<file path="src/rtl/updown_mod_counter.sv">
// Modulo-MOD up/down counter with a configurable step and a saturating parallel load.
// wrap and load_err are one-cycle registered pulses. tc is a combinational look-ahead.
module updown_mod_counter #(
   parameter int WIDTH     = 4,
   parameter int MOD       = 16,
   parameter int STEP      = 1,
   parameter int RESET_VAL = 0
) (
   input  logic             clk,
   input  logic             reset,
   input  logic             en,
   input  logic             up,
   input  logic             load,
   input  logic [WIDTH-1:0] load_val,
   output logic [WIDTH-1:0] count,
   output logic             tc,
   output logic             wrap,
   output logic             load_err
);

   if (MOD < 2 || MOD > (1 << WIDTH) || STEP < 1 || STEP >= MOD ||
       RESET_VAL < 0 || RESET_VAL >= MOD) begin : g_bad_params
      $fatal(1, "updown_mod_counter: illegal parameters WIDTH=%0d MOD=%0d STEP=%0d RESET_VAL=%0d",
             WIDTH, MOD, STEP, RESET_VAL);
   end

   // The modulus may equal 2^WIDTH, so the constants and all step arithmetic carry one extra bit.
   localparam logic [WIDTH:0]   MOD_C  = (WIDTH+1)'(MOD);
   localparam logic [WIDTH:0]   STEP_C = (WIDTH+1)'(STEP);
   localparam logic [WIDTH:0]   DN_C   = (WIDTH+1)'(MOD - STEP);
   localparam logic [WIDTH-1:0] MAX_C  = WIDTH'(MOD - 1);
   localparam logic [WIDTH-1:0] RST_C  = WIDTH'(RESET_VAL);

   logic [WIDTH:0]   cnt_ext;
   logic [WIDTH:0]   up_sum;
   logic             up_wrap;
   logic             dn_wrap;
   logic             load_ok;
   logic [WIDTH-1:0] step_val;

   always_comb begin
      cnt_ext = {1'b0, count};
      up_sum  = cnt_ext + STEP_C;
      up_wrap = (up_sum >= MOD_C);
      dn_wrap = (cnt_ext < STEP_C);
      load_ok = ({1'b0, load_val} < MOD_C);
      tc      = up ? up_wrap : dn_wrap;
      if (up)
         step_val = WIDTH'(up_wrap ? up_sum - MOD_C : up_sum);
      else
         step_val = WIDTH'(dn_wrap ? cnt_ext + DN_C : cnt_ext - STEP_C);
   end

   always_ff @(posedge clk) begin
      if (reset) begin
         count    <= RST_C;
         wrap     <= 1'b0;
         load_err <= 1'b0;
      end else if (load) begin
         // Out-of-range loads saturate to the top of the range instead of being dropped.
         count    <= load_ok ? load_val : MAX_C;
         wrap     <= 1'b0;
         load_err <= ~load_ok;
      end else if (en) begin
         count    <= step_val;
         wrap     <= tc;
         load_err <= 1'b0;
      end else begin
         wrap     <= 1'b0;
         load_err <= 1'b0;
      end
   end

endmodule

</file>
<file path="config.mk">
export PLATFORM = ihp-sg13g2
export DESIGN_NAME = updown_mod_counter
export DESIGN_NICKNAME = d
export VERILOG_FILES = /design/src/rtl/updown_mod_counter.sv
export SDC_FILE = /design/constraint.sdc
export NUM_CORES = 1
export LEC_CHECK = 0
export ABC_AREA = 1
export BUFFER_PORTS_ARGS = -buffer_cell sg13g2_buf_2
export CORE_AREA = 20 20 83 86
export DETAILED_ROUTE_END_ITERATION = 7
export DIE_AREA = 0 0 103 106
export PLACE_DENSITY_LB_ADDON = 0.2
export SETUP_SLACK_MARGIN = 0.2
export SLEW_MARGIN = 20
export SYNTH_ARGS = -nofsm -noshare
export SYNTH_HDL_FRONTEND = slang
export SYNTH_SLANG_ARGS = --single-unit
</file>
<file path="constraint.sdc">
create_clock -name clk -period 2.4 [get_ports clk]
set_input_delay 0.48 -clock clk [delete_from_list [all_inputs] [get_ports clk]]
set_output_delay 0.48 -clock clk [all_outputs]
set_load 0.005 [all_outputs]
</file>
After elaboration in Yosys (flattened, before gate mapping)
Cells that the tools add are included.
Cells by class
  mux-type cells: 6
  bitwise operators: 1
  reduce and logical (&&, ||, !) cells: 2
  add/sub/neg operators: 4
  $lt $le $gt $ge: 2
Operators with widths (number)
  two-way mux 4 bit: 5
  subtractor 4 x 1 -> 4 bit (second input constant): 2
  adder 4 x 1 -> 5 bit (second input constant): 1
  >= comparator 5 bit (second input constant): 1
  adder 4 bit (second input constant): 1
  less-than comparator 4 x 1 -> 1 bit (second input constant): 1
  OR reduction 3 bit: 1
  nonzero test 2 bit: 1
  two-way mux 1 bit: 1
  NOT 1 bit: 1
Storage, ports and cells
  flip-flop bits (word level): 5

Longest topological paths before layout
Gate-level depths: netlist of the first run.
  word-level depth: 6
  depth in mapped cells: 7
  gate-level depth less buffers: 7

Worst setup path before layout of the first run
OpenSTA, ideal clock, no wires.
  kind: in2out
  from: input up
  to: output tc
  cell stages on the path: 3
  data arrival time: 789 ps
  data required time: 1920 ps
  path buffers: 0
  setup slack: 1131 ps
  path through: nor2_2 nand3_1 o21ai_1
On the way
  cells in the longest elaborated chain, start to end: 1
RTL lines
  from (decl): line 12  | input logic up,
  two-way mux 1 bit: line 47  | tc = up ? up_wrap : dn_wrap;
  to (decl): line 16  | output logic tc,
No other way between the ends.

Final worst setup path of the first run
Ends and elaborated chain as after synthesis.

==> results of run 1 <==
==> cells by family after synthesis <==
| logic type | share of synthesized area (%) |
|---|---|
| AND/OR/NAND/NOR | 30.55 |
| other | 2.573 |
| AO/OA/AOI/OAI | 17.34 |
| buffers and inverters | 6.111 |
| flip-flops | 43.42 |
==> area by class of cell <==
type,count,area (um^2)
Clock buffer,3,27.22
Clock inverter,1,5.443
Fill cell,287,3028
Inverter,5,27.22
Multi-Input combinational cell,31,270.3
Sequential cell,5,244.9
Tie cell,6,43.55
Timing Repair Buffer,14,127.0
==> sequential cells by signal, indices dropped and copies added (netlist names) <==
name   cells
count      4
wrap       1
==> power by group <==
| part | total, mW | switching [mW] | internal, mW |
|---|---|---|---|
| clock network | 0.0470 | 0.0210 | 0.0258 |
| logic | 0.0259 | 0.0136 | 0.0123 |
| registers | 0.122 | 0.00390 | 0.118 |
| total | 0.195 | 0.0385 | 0.156 |
==> layout by cell type, fill, tap and decap left out <==
cell / n
nor2b_1: 1
tiehi: 5
o21ai_1: 2
a22oi_1: 4
a21oi_1: 4
inv_1: 6
nand3_1: 8
nand2_1: 8
tielo: 1
nor2_1: 3
dfrbpq_1: 5
nor2_2: 1
buf_2: 17
==> worst min-delay path by stage <==
stage,start,endpoint,cells past startpoint
after floorplan,count[0]$_SDFFE_PP0P_,count[0]$_SDFFE_PP0P_,2
after global placement,count[0]$_SDFFE_PP0P_,count[0]$_SDFFE_PP0P_,2
after detailed placement,count[1]$_SDFFE_PP0P_,count[1]$_SDFFE_PP0P_,2
after CTS,count[1]$_SDFFE_PP0P_,count[1]$_SDFFE_PP0P_,2
after global routing,count[1]$_SDFFE_PP0P_,count[1]$_SDFFE_PP0P_,2
final,count[1]$_SDFFE_PP0P_,count[1]$_SDFFE_PP0P_,2
==> layer usage <==
metal	track usage, %	up-vias
Metal1	-	186
Metal2	4.736	129
Metal3	2.732	2
Metal4	0	0
Metal5	0	-
==> worst max-delay path, cell delays in order <==
cell and delay, ns:
buf_2 0.07, nor2_2 0.05, nand3_1 0.15, o21ai_1 0.15, buf_2 0.11
==> synthesized netlist by cell type, drive strengths merged <==
cell type / number / area share (%)
nor2b: 1 / 1.6
inv: 5 / 4.8
a21oi: 4 / 6.4
a22oi: 4 / 7.7
dfrbpq: 5 / 43
nor2: 4 / 5.8
o21ai: 2 / 3.2
buf: 1 / 1.3
tiehi: 1 / 1.3
tielo: 1 / 1.3
nand2: 8 / 10
nand3: 8 / 13
==> impl_metrics.ini, run 1 <==
[timing]
timing.final.crit_share_pct = 62.55
period_minus_slack_ns = 1.501
rsz0062_at_grt = no
setup_viol = 0
hold_violations = 0
setup_slack_ns = 0.8988
holdWs_ns = 0.3734
slew_headroom_pct = 91.69
fin_skew_ns = 0.003674
max_freq_mhz = 666.1
tightestPinTransition_ns = 0.2084
fin_tns_setup_ns = 0
drv_slew = 0
drv_fanout = 0

[drt]
wl_metal3_um = 582
dr_total_vias = 317
drt_first_iter_violations = 4
vias_per_cell = 4.877
wirelength_mm = 1.315
wl_per_cell_um = 20.23
route.detailed.drc = 0
firstDrtPassIters = 2
ant_nets = 0
metal2Wirelength_um = 730
top_layer = Metal4
wl_metal4_um = 2

[job]
max-cap-violations = 0

[final_layout]
antenna_cells = 0
final_cell_area_um2 = 745.7
finalNonFillerCells = 65
fin_util_pct = 19.76
fin_nets = 75
syn_to_final_growth_pct = 32.15
drive_gt1_share_pct = 27.69

[worst_setup_path]
crit_end = tc
cp_max_fo = 4
cp-end-kind = output pin
critPathArrivalTime_ns = 1.02
crit_type = primary input to output pin
reg2reg_from = count[0]$_SDFFE_PP0P_
startpoint = up
critical_path_required_ns = 1.92
reg2reg_depth = 6
cp-start-kind = primary input
timing.rr.end = count[3]$_SDFFE_PP0P_
worst-r2r-setup-slack_ns = 1.48

[logic_synthesis]
ys_warn_count = 1
ys_ff_latch = 5
syn-cell-area_um2 = 564.3
synthCells = 44
yosysSeqAreaShare_pct = 43.42
avgSynthCellArea_um2 = 12.82
yosysUniqueCellTypes = 13

[die]
start_util_pct = 14.95
die_x_um = 103
tap-cell-count = 0
ioPinCount = 16
dieHeight_um = 106
core_area_um2 = 3774
die_area_um2 = 10920
rows = 16

[power_and_ir_drop]
p_leak_nw = 187.9
powerDensity_nw_per_um2 = 261.7
ir_drop_uv = 781.9
p_total_mw = 0.1951

[hold_path]
hold_path.class = register to register

[clock_tree]
clock_path_buffers = 2
numCtsBuffers = 3
cts_tree = built
hold_buffers = 0
cts_resized = 0
htreeDepth = 1
clock_sink_count = 5
clockRootBuffer = buf_2
path_clk_slew_ns = 0.04
clk_latency_ns = 0.14
cts_setup_buffers = 0

[global_routing]
grt_max_degree = 7
grt_pass1_vias = 335
grt_pass1_wl_mm = 2.066
antenna_found_initial = 0
overflow = 0
grt_usage_pct = 1.792

[status]
run_status = completed

[placed_design]
placedCellCount = 61
pre_cts_ws_ns = 0.8892
post_dp_cell_area_um2 = 713.1
routabilityCongestion = 0.5175
portBuffers = 14
No activity file was read; power rests on OpenSTA's default activity.
==> run 2: changes to the inputs <==
==> constraint.sdc (replaced) <==
create_clock -name clk -period 1.3 [get_ports clk]
set_input_delay 0.26 -clock clk [delete_from_list [all_inputs] [get_ports clk]]
set_output_delay 0.26 -clock clk [all_outputs]
set_load 0.005 [all_outputs]
==> impl_metrics.ini, run 2 (same netlist as run 1, synthesis figures left out) <==
[timing]
rsz0062_at_grt = no
drv_fanout = 0
timing.final.crit_share_pct = 80.18
slew_headroom_pct = 91.08
fin_skew_ns = 0.003921
fin_tns_setup_ns = 0
hold_violations = 0
tightestPinTransition_ns = 0.2236
max_freq_mhz = 959.4
period_minus_slack_ns = 1.042
drv_slew = 0
setup_slack_ns = 0.2577
setup_viol = 0

[global_routing]
grt_usage_pct = 1.965
grt_pass1_vias = 345
antenna_found_initial = 0
grt_pass1_wl_mm = 2.188
grt_max_degree = 7
overflow = 0

[worst_setup_path]
cp-start-kind = register
cp-end-kind = output pin
reg2reg_depth = 6
critical_path_required_ns = 1.04
timing.rr.end = count[3]$_SDFFE_PP0P_
cp_max_fo = 5
crit_type = register to output pin
worst-r2r-setup-slack_ns = 0.45
reg2reg_from = count[0]$_SDFFE_PP0P_
critPathArrivalTime_ns = 0.78

[placed_design]
post_dp_cell_area_um2 = 713.1
dp_hpwl_mm = 1.212
placedCellCount = 61
pre_cts_ws_ns = 0.2252
portBuffers = 14
routabilityCongestion = 0.5175

[drt]
drt_first_iter_violations = 34
wl_metal4_um = 7
metal2Wirelength_um = 869
ant_nets = 0
wl_metal3_um = 622
vias_per_cell = 4.899
wirelength_mm = 1.499
dr_total_vias = 338
route.detailed.drc = 0
firstDrtPassIters = 2
wl_per_cell_um = 21.72

[die]
ioPinCount = 16
dieHeight_um = 106
die_area_um2 = 10920
start_util_pct = 14.95
core_area_um2 = 3774
tap-cell-count = 0
rows = 16
die_x_um = 103

[clock_tree]
clk_latency_ns = 0.15
htreeDepth = 1
clock_path_buffers = 2
numCtsBuffers = 3
cts_tree = built
clock_sink_count = 5
path_clk_slew_ns = 0.04
hold_buffers = 0
clockRootBuffer = buf_2

[final_layout]
syn_to_final_growth_pct = 39.55
finalNonFillerCells = 69
regMostFlops = count
fillCellCount = 285
antenna_cells = 0
top_regs = count: 4 flops, wrap: 1 flops
mostFrequentLayoutCell = buf_2
drive_gt1_share_pct = 33.33
final_cell_area_um2 = 787.5
fin_nets = 79
largest_register_ff_count = 4
final_cell_mix = buf_2 (17), nand3_1 (8), nand2_1 (7)

[status]
run_status = completed

[power_and_ir_drop]
p_comb_share_pct = 14.6
swShare_pct = 20.96
powerDensity_nw_per_um2 = 471.8
p_int_mw = 0.2935
ir_drop_uv = 2285
p_clk_share_pct = 24.1
p_leak_nw = 186.7
power_switching_mw = 0.07787
seqPwrFrac_pct = 61.3

[hold_path]
min_path_cells = 2
holdCritStartpoint = reset
min_to = count[2]$_SDFFE_PP0P_
hold_path.class = primary input to register

[job]
max-cap-violations = 0
-- run 2: power groups by stage --
| stage | clock, mW | combinational, mW | sequential [mW] |
|---|---|---|---|
| 5_1_grt | 0.0979 | 0.0614 | 0.228 |
| 3_3_place_gp | 0 | 0.0488 | 0.228 |
| 6_report | 0.0896 | 0.0544 | 0.228 |
| 4_1_cts | 0.0914 | 0.0523 | 0.227 |
| 2_1_floorplan | 0 | 0.0244 | 0.227 |
| 3_5_place_dp | 0 | 0.0491 | 0.228 |
-- run 2: through the flow --
step | power [mW] | util (%) | hold WS [ns]
after floorplan | 0.2511 | - | 0.3127
after global placement | 0.2773 | 18.89 | 0.3686
after detailed placement | 0.2776 | 18.89 | 0.3678
after CTS | 0.3706 | 20.29 | 0.2660
after global routing | 0.3872 | 20.87 | 0.2650
final | 0.3715 | 20.87 | 0.2616
-- run 2: routing by layer --
metal	GRT usage, %	share of wire, %	vias to the layer above
Metal3	2.600	41	2
Metal4	0	0.47	0
Metal2	5.747	58	141
Metal1	-	-	195
Metal5	0	0	-
-- run 2: cell type report --
cell class	instances	area [um^2]	share of cell area, %
clock buffer	3	27.22	3.456
clock inverter	1	5.443	0.6912
inverter	5	29.03	3.687
multi-input combinational	31	277.6	35.25
sequential	5	248.6	31.57
tie	6	43.55	5.530
timing repair buffer	18	156.0	19.82
-- run 2: repair_timing --
action | 4_1_cts | 5_1_grt
gates resized for setup | 2 | 3
pin swaps | 1 | 3
setup buffers | 2 | 2
gates cloned | 0 | 0
endpoints found under the setup margin | 1 | 1
-- run 2: critical path, stage by stage, from the launching register on --
cell and delay, ns:
dfrbpq_2 0.21, nor2_2 0.06, nand3_1 0.11, o21ai_1 0.14
buf_2 0.11
-- run 2: worst max-delay path by stage --
stage                                startpoint  to  slack (ns)  cells past startpoint
after floorplan                              up  tc        0.47                      3
after global placement                       up  tc        0.24                      6
after detailed placement                     up  tc        0.23                      5
after CTS                 count[0]$_SDFFE_PP0P_  tc        0.23                      5
after global routing      count[0]$_SDFFE_PP0P_  tc        0.19                      4
final                     count[0]$_SDFFE_PP0P_  tc        0.26                      4
==> run 3: changes to the inputs <==
--- a/config.mk
+++ b/config.mk
@@ -5,7 +5,7 @@
 export SDC_FILE = /design/constraint.sdc
 export NUM_CORES = 1
 export LEC_CHECK = 0
-export ABC_AREA = 1
+export ABC_AREA = 0
 export BUFFER_PORTS_ARGS = -buffer_cell sg13g2_buf_2
 export CORE_AREA = 20 20 83 86
 export DETAILED_ROUTE_END_ITERATION = 7
==> constraint.sdc (replaced) <==
create_clock -name clk -period 0.8 [get_ports clk]
set_input_delay 0.16 -clock clk [delete_from_list [all_inputs] [get_ports clk]]
set_output_delay 0.16 -clock clk [all_outputs]
set_load 0.005 [all_outputs]
==> impl_metrics.ini, run 3 <==
[power_and_ir_drop]
p_comb_share_pct = 19.3
p_clk_share_pct = 22.5
swShare_pct = 20.14
ir_drop_uv = 3908
seqPwrFrac_pct = 58.2
powerDensity_nw_per_um2 = 732.6
power_switching_mw = 0.1285
p_int_mw = 0.5093
p_leak_nw = 182.3

[timing]
fin_tns_setup_ns = -0.2963
drv_slew = 0
hold_violations = 0
rsz0062_at_grt = yes
tightestPinTransition_ns = 0.1346
period_minus_slack_ns = 0.8898
fin_skew_ns = 0.001602
timing.final.crit_share_pct = 111.2
drv_fanout = 0
slew_headroom_pct = 94.63
max_freq_mhz = 1124
setup_slack_ns = -0.08984
setup_viol = 6

[final_layout]
final_cell_mix = buf_2 (19), buf_1 (7), a21oi_1 (5), o21ai_1 (5), tiehi (5)
final_cell_area_um2 = 870.9
largest_register_ff_count = 4
regMostFlops = count
syn_to_final_growth_pct = 55.84
antenna_cells = 0
mostFrequentLayoutCell = buf_2
drive_gt1_share_pct = 41.79
top_regs = count: 4 flops, wrap: 1 flops
fin_nets = 77

[logic_synthesis]
syn-cell-area_um2 = 558.8
synth_top_area_share_pct = 43.83
yosysUniqueCellTypes = 15
ys_ff_latch = 5
synth_common_cells = a21oi_1 (5), dfrbpq_1 (5), o21ai_1 (5)
ys_warn_count = 1
synthCells = 35
yosysSeqAreaShare_pct = 43.83
avgSynthCellArea_um2 = 15.97
synthFlopType = dfrbpq_1
synthTopCellsByArea = dfrbpq_1 (44%), a21oi_1 (8.1%), o21ai_1 (8.1%)
synth_top_area_cell = dfrbpq_1

[drt]
wl_per_cell_um = 21.34
ant_nets = 0
route.detailed.drc = 0
vias_per_cell = 4.687
firstDrtPassIters = 4
drt_first_iter_violations = 19
wirelength_mm = 1.430
dr_total_vias = 314

[status]
run_status = finished, violations left
violations = negative setup slack

[placed_design]
dp_hpwl_mm = 1.090
post_dp_cell_area_um2 = 725.8
routabilityCongestion = 0.4854
portBuffers = 14

[global_routing]
grt_pass1_wl_mm = 2.131
overflow = 0
grt_pass1_vias = 358
grt_max_degree = 8
grt_usage_pct = 2.042
antenna_found_initial = 0

[worst_setup_path]
critical_path_required_ns = 0.64
crit_type = register to output pin
cpMaxStageDelayCell = dfrbpq_2
cp-end-kind = output pin
worst-r2r-setup-slack_ns = -0.07
timing.rr.end = count[1]$_SDFFE_PP0P_
crit_path_cell_trace = nor4_2, mux2_2, buf_2
critPathArrivalTime_ns = 0.73
reg2reg_depth = 6
slowest_delay_ns = 0.20
cp-start-kind = register
reg2reg_from = count[0]$_SDFFE_PP0P_
startpoint = count[2]$_SDFFE_PP0P_
cp_max_fo = 3

[clock_tree]
clock_path_buffers = 2
htreeDepth = 1
clk_latency_ns = 0.14
clockRootBuffer = buf_2
cts_tree = built
clock_sink_count = 5
numCtsBuffers = 3
hold_buffers = 0
path_clk_slew_ns = 0.04

[die]
rows = 16
dieHeight_um = 106
die_area_um2 = 10920
core_area_um2 = 3774
die_x_um = 103
ioPinCount = 16
start_util_pct = 14.81
tap-cell-count = 0

[hold_path]
min_path_cells = 2
min_to = count[0]$_SDFFE_PP0P_
holdCritStartpoint = reset
hold_path.class = primary input to register

[job]
max-cap-violations = 0
==> run 3: per-layer routing <==
layer / track usage [%] / wire (um) / vias to the layer above
Metal1: - / - / 181
Metal2: 5.333 / 818 / 133
Metal3: 3.160 / 612 / 0
Metal4: 0 / 0 / 0
Metal5: 0 / 0 / -
==> run 3: worst max-delay path, delay by kind of cell, from the launching register on <==
family | cells | cell delay, ns
buffers and inverters | 1 | 0.08
and+or+nand+nor | 1 | 0.16
muxes | 1 | 0.15
DFF | 1 | 0.20
==> run 3: repair_timing <==
action / in CTS / in global routing
gates resized for setup: 6 / 3
setup endpoints to repair: 10 / 10
setup buffers: 5 / 4
pin swaps: 4 / 4
==> run 3: power groups by stage <==
stage          registers, mW  clock network [mW]  logic (mW)
2_1_floorplan          0.375                   0      0.0440
3_3_place_gp           0.375                   0      0.0907
3_5_place_dp           0.375                   0      0.0897
4_1_cts                0.370               0.151       0.110
5_1_grt                0.372               0.169       0.136
6_report               0.371               0.144       0.123
==> run 3: metrics by stage <==
stage                     util [%]  instances  hold WS [ns]  power, mW  setup WS [ns]
after floorplan                  -         39        0.2127     0.4185        0.04887
after global placement       19.23         54        0.3012     0.4655       -0.05434
after detailed placement     19.23         54        0.2981     0.4648       -0.05011
after CTS                    21.83         63        0.1409     0.6312       -0.08868
after global routing         23.08         67        0.1384     0.6775        -0.1539
final                        23.08         67        0.1444     0.6380       -0.08984
==> run 3: worst max path at each step <==
stage                      endpoint
finish                           tc
global route                     tc
CTS                              tc
detailed placement  wrap$_SDFF_PP0_
global placement    wrap$_SDFF_PP0_
floorplan           wrap$_SDFF_PP0_
==> run 3: cell type report <==
| cell class | count | area, um^2 |
|---|---|---|
| Clock buffer | 3 | 27.22 |
| Fill cell | 285 | 2903 |
| Sequential cell | 5 | 252.2 |
| Tie cell | 6 | 43.55 |
| Multi-Input combinational cell | 24 | 283.0 |
| Timing Repair Buffer | 25 | 243.1 |
| Inverter | 3 | 16.33 |
| Clock inverter | 1 | 5.443 |
==> run 3: logic make-up (layout without fill, tap and decap cells) <==
logic type | Yosys count | in the layout | synth area share (%)
AOI/OAI and AO/OA | 10 | 10 | 16.23
xor gates and xnor gates | 4 | 4 | 10.39
buffers and inverters | 4 | 32 | 4.221
DFF | 5 | 5 | 43.83
muxes | 1 | 1 | 3.571
other | 2 | 6 | 2.597
and+or+nand+nor | 9 | 9 | 19.16
